$ cat src/rtl/int_to_float_pipe_pkg.sv
// Purpose: shared FP32 field constants and pipeline stage payload types for the int<->float converters.
// Latency: none (types and constants only).
// Backpressure: none (no logic).
package int_to_float_pipe_pkg;

  localparam int EXP_W              = 8;
  localparam int FRAC_W             = 23;
  localparam int EXP_BIAS           = 127;
  // Exponent of a value whose leading one sits at bit 31 of the magnitude.
  localparam int INT_TO_FP_EXP_BASE = EXP_BIAS + 31;

  // Canonical zero: always +0, never -0.
  localparam logic [31:0] FP32_ZERO = 32'h0000_0000;

  // S1 payload: sign and unsigned magnitude of the operand.
  typedef struct packed {
    logic        sign;
    logic        zero;
    logic [31:0] mag;
  } s1_t;

  // S2 payload: normalized magnitude with the implicit leading one dropped.
  typedef struct packed {
    logic             sign;
    logic             zero;
    logic [30:0]      m;
    logic [EXP_W-1:0] e;
  } s2_t;

  // S3 payload: packed float result and its inexact flag.
  typedef struct packed {
    logic [31:0] d;
    logic        p_lost;
  } s3_t;

endpackage

$ cat src/rtl/int_to_float_pipe_lzc.sv
// Purpose: 32-bit leading-zero counter with all-zero flag.
// Latency: combinational.
// Backpressure: none (pure logic).
module lzc32 (
  input  logic [31:0] x,
  output logic [4:0]  cnt,
  output logic        all_zero
);

  // Scan upward so the highest set bit makes the last, winning assignment.
  always_comb begin
    cnt = 5'd0;
    for (int i = 0; i < 32; i++) begin
      if (x[i]) cnt = 5'(31 - i);
    end
    all_zero = (x == 32'd0);
  end

endmodule

$ cat src/rtl/int_to_float_pipe.sv
// Purpose: int32 (two's complement) to IEEE-754 single, round-to-nearest-even, with inexact flag.
// Latency: 3 cycles from accept to out_valid; throughput 1 per cycle.
// Backpressure: global stall - every stage holds while out_valid & ~out_ready; in_ready follows.
module int_to_float_pipe
  import int_to_float_pipe_pkg::*;
(
  input  logic        clk,
  input  logic        rst,
  input  logic        in_valid,
  output logic        in_ready,
  input  logic [31:0] a,
  output logic        out_valid,
  input  logic        out_ready,
  output logic [31:0] d,
  output logic        p_lost
);

  logic advance;

  logic s1_vld_q, s1_vld_d;
  logic s2_vld_q, s2_vld_d;
  logic s3_vld_q, s3_vld_d;
  s1_t  s1_q, s1_d;
  s2_t  s2_q, s2_d;
  s3_t  s3_q, s3_d;

  logic [4:0]        lz;
  logic              lz_zero;
  logic [FRAC_W-1:0] frac;
  logic [FRAC_W-1:0] frac_r;
  logic              frac_carry;
  logic              guard_bit;
  logic              sticky_bit;
  logic              round_up;
  logic [EXP_W-1:0]  e_r;

  // The pipe moves as a whole whenever the output slot is empty or being drained.
  assign advance   = ~s3_vld_q | out_ready;
  assign in_ready  = advance;
  assign out_valid = s3_vld_q;
  assign d         = s3_q.d;
  assign p_lost    = s3_q.p_lost;

  // S1: split sign and take the magnitude; 0x80000000 keeps mag 0x80000000 as unsigned.
  always_comb begin
    s1_vld_d = s1_vld_q;
    s1_d     = s1_q;
    if (advance) begin
      s1_vld_d  = in_valid;
      s1_d.sign = a[31];
      s1_d.mag  = a[31] ? (~a + 32'd1) : a;
      s1_d.zero = (a == 32'd0);
    end
  end

  lzc32 u_lzc (
    .x        (s1_q.mag),
    .cnt      (lz),
    .all_zero (lz_zero)
  );

  // S2: normalize so the leading one lands in bit 31, then drop it; exponent from the shift.
  always_comb begin
    s2_vld_d = s2_vld_q;
    s2_d     = s2_q;
    if (advance) begin
      s2_vld_d  = s1_vld_q;
      s2_d.sign = s1_q.sign;
      // Both flags mark the same condition; either one forces the zero encoding.
      s2_d.zero = s1_q.zero | lz_zero;
      s2_d.m    = 31'(s1_q.mag << lz);
      s2_d.e    = EXP_W'(INT_TO_FP_EXP_BASE) - {3'b000, lz};
    end
  end

  // S3 rounding terms: keep 23 fraction bits, guard below them, sticky OR of the rest.
  always_comb begin
    frac                 = s2_q.m[30:8];
    guard_bit            = s2_q.m[7];
    sticky_bit           = |s2_q.m[6:0];
    round_up             = guard_bit & (sticky_bit | frac[0]);
    {frac_carry, frac_r} = {1'b0, frac} + {{FRAC_W{1'b0}}, round_up};
    // A fraction overflow means the value rounded to the next power of two.
    e_r                  = s2_q.e + {{(EXP_W-1){1'b0}}, frac_carry};
  end

  // S3: pack sign/exponent/fraction; zero bypasses rounding and is always +0, exact.
  always_comb begin
    s3_vld_d = s3_vld_q;
    s3_d     = s3_q;
    if (advance) begin
      s3_vld_d = s2_vld_q;
      if (s2_q.zero) begin
        s3_d.d      = FP32_ZERO;
        s3_d.p_lost = 1'b0;
      end else begin
        s3_d.d      = {s2_q.sign, e_r, frac_r};
        s3_d.p_lost = guard_bit | sticky_bit;
      end
    end
  end

  // Stage registers; reset drops every in-flight result immediately.
  always_ff @(posedge clk or posedge rst) begin
    if (rst) begin
      s1_vld_q <= 1'b0;
      s2_vld_q <= 1'b0;
      s3_vld_q <= 1'b0;
      s1_q     <= '0;
      s2_q     <= '0;
      s3_q     <= '0;
    end else begin
      s1_vld_q <= s1_vld_d;
      s2_vld_q <= s2_vld_d;
      s3_vld_q <= s3_vld_d;
      s1_q     <= s1_d;
      s2_q     <= s2_d;
      s3_q     <= s3_d;
    end
  end

endmodule

$ cat config.mk
export PLATFORM = ihp-sg13g2
export DESIGN_NAME = int_to_float_pipe
export DESIGN_NICKNAME = d
export VERILOG_FILES = /design/src/rtl/int_to_float_pipe_pkg.sv /design/src/rtl/int_to_float_pipe_lzc.sv /design/src/rtl/int_to_float_pipe.sv
export SDC_FILE = /design/constraint.sdc
export NUM_CORES = 1
export LEC_CHECK = 0
export ABC_AREA = 1
export CELL_PAD_IN_SITES_DETAIL_PLACEMENT = 0
export CELL_PAD_IN_SITES_GLOBAL_PLACEMENT = 1
export CORE_UTILIZATION = 44
export CTS_CLUSTER_DIAMETER = 200
export DETAILED_ROUTE_END_ITERATION = 7
export DONT_BUFFER_PORTS = 1
export GPL_TIMING_DRIVEN = 0
export PLACE_DENSITY = 0.78
export SLEW_MARGIN = 20
export SYNTH_ARGS = -nofsm -noshare
export SYNTH_HDL_FRONTEND = slang
export SYNTH_SLANG_ARGS = --single-unit
$ cat constraint.sdc
create_clock -name clk -period 2.7 [get_ports clk]
set_input_delay 0.54 -clock clk [delete_from_list [all_inputs] [get_ports clk]]
set_output_delay 0.54 -clock clk [all_outputs]
set_load 0.01 [all_outputs]
==> results.sh, run 1 <==
export IMPL_syn2layout_area_growth_pct=28.9
export IMPL_route_detailed_drc=0
export IMPL_fin_skew_ns=0.00914
export IMPL_grt_use_total_pct=11.4
export IMPL_root_buffer="buf_8"
export IMPL_ant_nets=0
export IMPL_h_tree_depth=4
export IMPL_p_per_area_nw_per_um2=409
export IMPL_maxSlewViolCount=0
export IMPL_portBuffers=0
export IMPL_register_area_um2=5400
export IMPL_grt_pass1_wl_um=55400
export IMPL_cts_sinks=110
export IMPL_syn_num_nets=1075
export IMPL_slowest_stage="xnor2_1"
export IMPL_fin_ws_ns=-0.660
export IMPL_worst_endpoint_arrival_ns=3.54
export IMPL_power_frac_seq_pct=48.2
export IMPL_drt_total_wl_um=38200
export IMPL_overflow=0
export IMPL_avgSynthCellArea_um2=12.6
export IMPL_start_kind="primary input"
export IMPL_rsz0062_at_grt="yes"
export IMPL_avgViaCountPerCell=6.10
export IMPL_fillers=1657
export IMPL_post_route_period_util_pct=124
export IMPL_drive_gt1_share_pct=10.6
export IMPL_grt_max_degree=17
export IMPL_cts_tree="done"
export IMPL_place_congestion=0.514
export IMPL_cts_hold_buffers=0
export IMPL_start_util_pct=44.7
export IMPL_max_freq_mhz=298
export IMPL_antenna_found_initial=0
export IMPL_max_cap_viol_count=0
export IMPL_hold_path_class="reg -> reg"
export IMPL_cpPeakStageDelay_ns=0.11
export IMPL_power_leakage_nw=861
export IMPL_routedWlPerCell_um=26.9
export IMPL_yosysWarnings=1
export IMPL_grt_pass1_vias=8307
export IMPL_ios=71
export IMPL_power_frac_comb_pct=32.2
export IMPL_rows=45
export IMPL_synth_cells=1039
export IMPL_num_antenna_cells=0
export IMPL_dieHeight_um=207
export IMPL_nWellTaps=0
export IMPL_place_hpwl_um=25800
export IMPL_crit_path_frequent_cell="buf_1"
export IMPL_slew_headroom_pct=82.7
export IMPL_core_area_um2=29200
export IMPL_drv_fanout=1
export IMPL_status="complete, but fails checks"
export IMPL_clk_latency_ns=0.30
export IMPL_min_period_ns=3.36
export IMPL_multi_input_area_um2=6710
export IMPL_switching_share_pct=31.9
export IMPL_required_ns=2.88
export IMPL_tightest_slew_ns=0.434
export IMPL_path_class="in -> reg"
export IMPL_ir_drop_uv=14000
export IMPL_end_kind="flop"
export IMPL_syn_area_um2=13100
export IMPL_first_pass_iters=5
export IMPL_timing_hold_violations_final=0
export IMPL_cts_path_max_buffers=2
export IMPL_ys_types=29
export IMPL_die_w_um=207
export IMPL_cts_buffers=17
export IMPL_ys_seq_elements=110
export IMPL_vias=8640
export IMPL_setup_tns_ns=-6.60
export IMPL_violations="fanout limit, setup timing"
export IMPL_drtIter0Drc=567
export IMPL_stdcell_area_um2=16800
export IMPL_dpl_instance_area_um2=13600
export IMPL_finalNetCount=1453
export IMPL_setup_violations_final=24
export IMPL_intPower_mw=4.69
export IMPL_switchingPower_mw=2.20
export IMPL_path_clk_slew_ns=0.03
export IMPL_die_area_um2=43000
export IMPL_ys_seq_area_share_pct=41.3
export IMPL_critPathMaxFanout=3
export IMPL_clkPwrFrac_pct=19.5
==> path summary, 6_finish.rpt <==
check / startpoint / to / cells after the start / slack (ns)
setup / recovery: a[0] / s1_q[3] / 44 / -0.66
hold / removal: s2_vld_q / out_valid / 1 / 0.28
setup reg to reg: guard_bit / d[7] / 43 / -0.29
hold reg to reg: s2_vld_q / out_valid / 1 / 0.28
max in group asynchronous: rst / s2_q[1] / 5 / 1.35
min in group asynchronous: rst / frac[21] / 3 / 0.79
==> worst max-delay path, delay by kind of cell <==
kind,cells,cell delay (ns)
xor gates and xnor gates,1,0.11
and+or+nand+nor,2,0.11
AOI/OAI and AO/OA,1,0.07
buffers and inverters,40,2.69
==> state kept, by name, indices dropped and copies added (netlist names) <==
register   count
s1_q          34
d             32
frac          23
s2_q          16
guard_bit      1
out_valid      1
p_lost         1
s1_vld_q       1
s2_vld_q       1
==> stage by stage <==
step | util [%] | power, mW | hold WS, ns | setup WS, ns | std cells
2_1_floorplan | - | 4.52 | 0.263 | -0.167 | 1039
3_3_place_gp | 44.8 | 5.11 | 0.268 | -0.680 | 1039
3_5_place_dp | 46.5 | 5.20 | 0.269 | -0.758 | 1108
4_1_cts | 55.2 | 6.79 | 0.277 | -0.104 | 1336
5_1_grt | 57.6 | 7.26 | 0.296 | -0.840 | 1417
6_report | 57.6 | 6.89 | 0.275 | -0.660 | 1417
==> power by group through the flow <==
stage,Sequential [mW],Clock [mW],Combinational (mW)
finish,3.32,1.35,2.22
global route,3.39,1.43,2.45
CTS,3.33,1.37,2.08
detailed placement,3.35,0,1.85
global placement,3.35,0,1.76
floorplan,3.24,0,1.28
==> cells by family after synthesis <==
group,share of synthesized area [%]
AOI/OAI and AO/OA,10.6
xor gates and xnor gates,3.22
buffers and inverters,8.54
DFF,41.3
muxes,0.139
and+or+nand+nor,36.3
==> placed cells by master, fill, tap and decap left out, types with 4 or more instances in the layout <==
| cell type | Yosys | layout |
|---|---|---|
| a22oi_1 | 6 | 6 |
| nand2b_1 | 7 | 6 |
| nand2_1 | 213 | 188 |
| o21ai_1 | 76 | 76 |
| inv_1 | 114 | 105 |
| buf_1 | 55 | 388 |
| dfrbpq_1 | 110 | 105 |
| nor4_1 | 6 | 6 |
| buf_8 | 0 | 8 |
| a21oi_1 | 65 | 63 |
| inv_2 | 12 | 19 |
| xnor2_1 | 15 | 15 |
| nand2b_2 | 3 | 4 |
| xor2_1 | 14 | 14 |
| nand2_2 | 9 | 34 |
| dfrbpq_2 | 0 | 5 |
| buf_16 | 0 | 17 |
| nor3_2 | 4 | 4 |
| nor2_1 | 87 | 76 |
| buf_2 | 1 | 17 |
| nor2_2 | 21 | 32 |
| nand3_1 | 201 | 201 |
==> routing by layer <==
| layer | share of wire, % | wire length, um | track usage (%) | vias up |
|---|---|---|---|---|
| Metal3 | 43 | 16400 | 18.0 | 395 |
| Metal1 | - | - | - | 4216 |
| Metal5 | 0.23 | 86 | 0 | - |
| Metal4 | 7.6 | 2890 | 1.22 | 13 |
| Metal2 | 49 | 18800 | 27.4 | 4016 |
==> layout make-up <==
cell class / count / area share, %
multi-input cells: 747 / 39.8
plain buffers: 54 / 2.73
flip-flops and latches: 110 / 32.1
clock buffers: 17 / 4.45
clock inverters: 2 / 0.0646
repair buffers: 361 / 16.3
inverters: 126 / 4.54
==> repair_timing <==
action / in CTS / in global routing
endpoints found under the setup margin: 42 / 58
setup buffers: 212 / 128
resized for setup: 52 / 39
pin swaps: 32 / 45
==> synthesized netlist by cell type <==
master    instances  share of area (%)
buf_1            55                3.1
xor2_1           14                1.6
and3_1            2               0.19
nand2b_1          7               0.49
dfrbpq_1        110                 41
buf_2             1              0.069
a21o_1            3               0.29
a21oi_1          65                4.5
nand3_1         201                 14
nor4_1            6               0.50
nand2_1         213                 12
inv_2            12               0.67
nor3_2            4               0.50
xnor2_1          15                1.7
nor2b_1           4               0.28
nand3b_1          1              0.097
nand4_1           3               0.25
nor2_1           87                4.8
nand2b_2          3               0.33
o21ai_1          76                5.3
mux2_1            1               0.14
inv_1           114                4.8
and2_1            1              0.069
nor2b_2           1              0.097
nor3_1            3               0.21
nand2_2           9               0.75
a22oi_1           6               0.50
nor2_2           21                1.8
or4_1             1               0.11
Note: power is estimated with default switching activity, not from simulation.
==> run 2, diff against run 1 <==
- CORE_UTILIZATION: 44 -> 49
- PLACE_DENSITY: 0.78 -> 0.83
- clock period: 2.7 -> 3.5 ns (I/O delays scaled with it)
==> run 2 against run 1 <==
Compared with the run above:
- the flow finishes with violations (fanout limit)
- clock skew grew 0.0032 ns
- via count is 18% lower
- wire length shrank 18%
- sequential power fell by 23%
- worst hold slack improved by 0.0064 ns
- worst setup slack better by 1.1 ns
- power down 27%
- clock-buffer cell count unchanged
- critical endpoint is now s1_q[30]
- highest routed layer unchanged
==> results.sh, run 2 (synthesis results as in run 1) <==
export IMPL_status="complete, but fails checks"
export IMPL_violations="fanout limit"
export IMPL_path_class="in -> reg"
export IMPL_p_per_area_nw_per_um2=352
export IMPL_start_util_pct=50.6
export IMPL_clk_latency_ns=0.31
export IMPL_cts_buffers=17
export IMPL_required_ns=3.67
export IMPL_rows=42
export IMPL_cts_tree="done"
export IMPL_root_buffer="buf_8"
export IMPL_hold_path_class="reg -> reg"
export IMPL_nWellTaps=0
export IMPL_die_w_um=198
export IMPL_grt_use_total_pct=10.8
export IMPL_first_pass_iters=4
export IMPL_timing_hold_violations_final=0
export IMPL_dieHeight_um=198
export IMPL_antenna_found_initial=0
export IMPL_num_antenna_cells=0
export IMPL_holdPathStages=1
export IMPL_avgViaCountPerCell=6.33
export IMPL_final_cell_mix="213 x nand2_1, 201 x nand3_1, 116 x inv_1"
export IMPL_place_congestion=0.526
export IMPL_drive_gt1_share_pct=7.20
export IMPL_power_leakage_nw=772
export IMPL_syn2layout_area_growth_pct=9.92
export IMPL_fin_skew_ns=0.0124
export IMPL_portBuffers=0
export IMPL_path_clk_slew_ns=0.03
export IMPL_top_register="s1_q"
export IMPL_drv_fanout=1
export IMPL_min_to="out_valid"
export IMPL_maxSlewViolCount=0
export IMPL_tightest_slew_ns=0.481
export IMPL_rsz0062_at_grt="no"
export IMPL_core_area_um2=25800
export IMPL_stdcell_area_um2=14400
export IMPL_cts_setup_buffers=0
export IMPL_finalNetCount=1161
export IMPL_end_kind="flop"
export IMPL_min_period_ns=3.11
export IMPL_rr_worst_depth=42
export IMPL_post_route_period_util_pct=88.8
export IMPL_ant_nets=0
export IMPL_route_detailed_drc=0
export IMPL_max_freq_mhz=322
export IMPL_hold_path_startpoint="s2_vld_q"
export IMPL_cts_hold_buffers=0
export IMPL_vias=7116
export IMPL_largest_reg_flops=34
export IMPL_ir_drop_uv=5020
export IMPL_cpPeakStageDelay_ns=0.15
export IMPL_h_tree_depth=4
export IMPL_place_hpwl_um=25600
export IMPL_setup_violations_final=0
export IMPL_routedWlPerCell_um=27.9
export IMPL_r2r_setup_slack_ns=0.42
export IMPL_worst_endpoint_arrival_ns=3.28
export IMPL_cts_sinks=110
export IMPL_slew_headroom_pct=80.8
export IMPL_start_kind="primary input"
export IMPL_slowest_stage="nand2b_2"
export IMPL_cts_path_max_buffers=2
export IMPL_layout_commonest_cell="nand2_1"
export IMPL_grt_max_degree=17
export IMPL_drt_total_wl_um=31400
export IMPL_ios=71
export IMPL_fillers=1543
export IMPL_grt_pass1_vias=7173
export IMPL_holdWs_ns=0.282
export IMPL_die_area_um2=39300
export IMPL_r2r_start="s1_q[0]"
export IMPL_r2r_end="frac[4]"
export IMPL_cts_resized=0
export IMPL_drtIter0Drc=427
export IMPL_overflow=0
export IMPL_max_cap_viol_count=0
export IMPL_grt_pass1_wl_um=48200
export IMPL_critPathMaxFanout=3
export IMPL_dpl_instance_area_um2=13600
-- run 2: changes by cell type in the layout (fill, tap and decap cells not counted), moves of 7 or more --
cell	change
inv_1	+11
buf_1	-273
nand2_1	+25
inv_2	-7
buf_2	-11
nand2_2	-25
nor2_1	+8
nor2_2	-8
buf_8	-7
-- run 2: layer usage --
layer | wire (um) | track usage, %
Metal2 | 15700 | 26.2
Metal5 | 67 | 0
Metal3 | 14100 | 17.6
Metal4 | 1490 | 0.508
-- run 2: cell type report --
class                           count  area, um^2  area share, %
Multi-Input combinational cell    747        6580           45.8
Sequential cell                   110        5390           37.5
Clock buffer                       17         749           5.22
Inverter                          126         708           4.93
Timing Repair Buffer               68         512           3.56
Buffer                             55         406           2.83
Clock inverter                      2        10.9         0.0758
-- run 2: stage by stage --
stage | setup slack (ns) | total power [mW] | cells | utilization [%] | TNS [ns]
after global routing | 0.0213 | 5.34 | 1125 | 55.6 | 0
after floorplan | 0.373 | 3.49 | 1039 | - | 0
final | 0.393 | 5.06 | 1125 | 55.6 | 0
after global placement | 0.0385 | 3.92 | 1039 | 50.6 | 0
after CTS | 0.0316 | 5.06 | 1126 | 55.4 | 0
after detailed placement | -0.0143 | 4.00 | 1107 | 52.5 | -0.0229
-- run 2: power breakdown --
part / switching (mW) / internal, mW / total, mW
clock network: 0.355 / 0.686 / 1.04
registers: 0.242 / 2.31 / 2.55
logic: 0.985 / 0.481 / 1.47
-- run 2: worst max-delay path, delay by kind of cell --
family / cells / cell delay (ns)
AO/OA/AOI/OAI: 2 / 0.18
buffers and inverters: 3 / 0.16
XOR/XNOR: 1 / 0.13
AND/OR/NAND/NOR: 22 / 2.12
-- run 2: worst max path at each step --
stage	to	cells past startpoint	slack, ns	from
after floorplan	s1_q[30]	28	0.37	a[2]
after global placement	d[13]	1	0.04	rst
after detailed placement	s1_q[30]	28	-0.01	a[2]
after CTS	frac[20]	44	0.03	s1_q[0]
after global routing	s1_q[30]	28	0.02	a[2]
final	s1_q[30]	28	0.39	a[2]
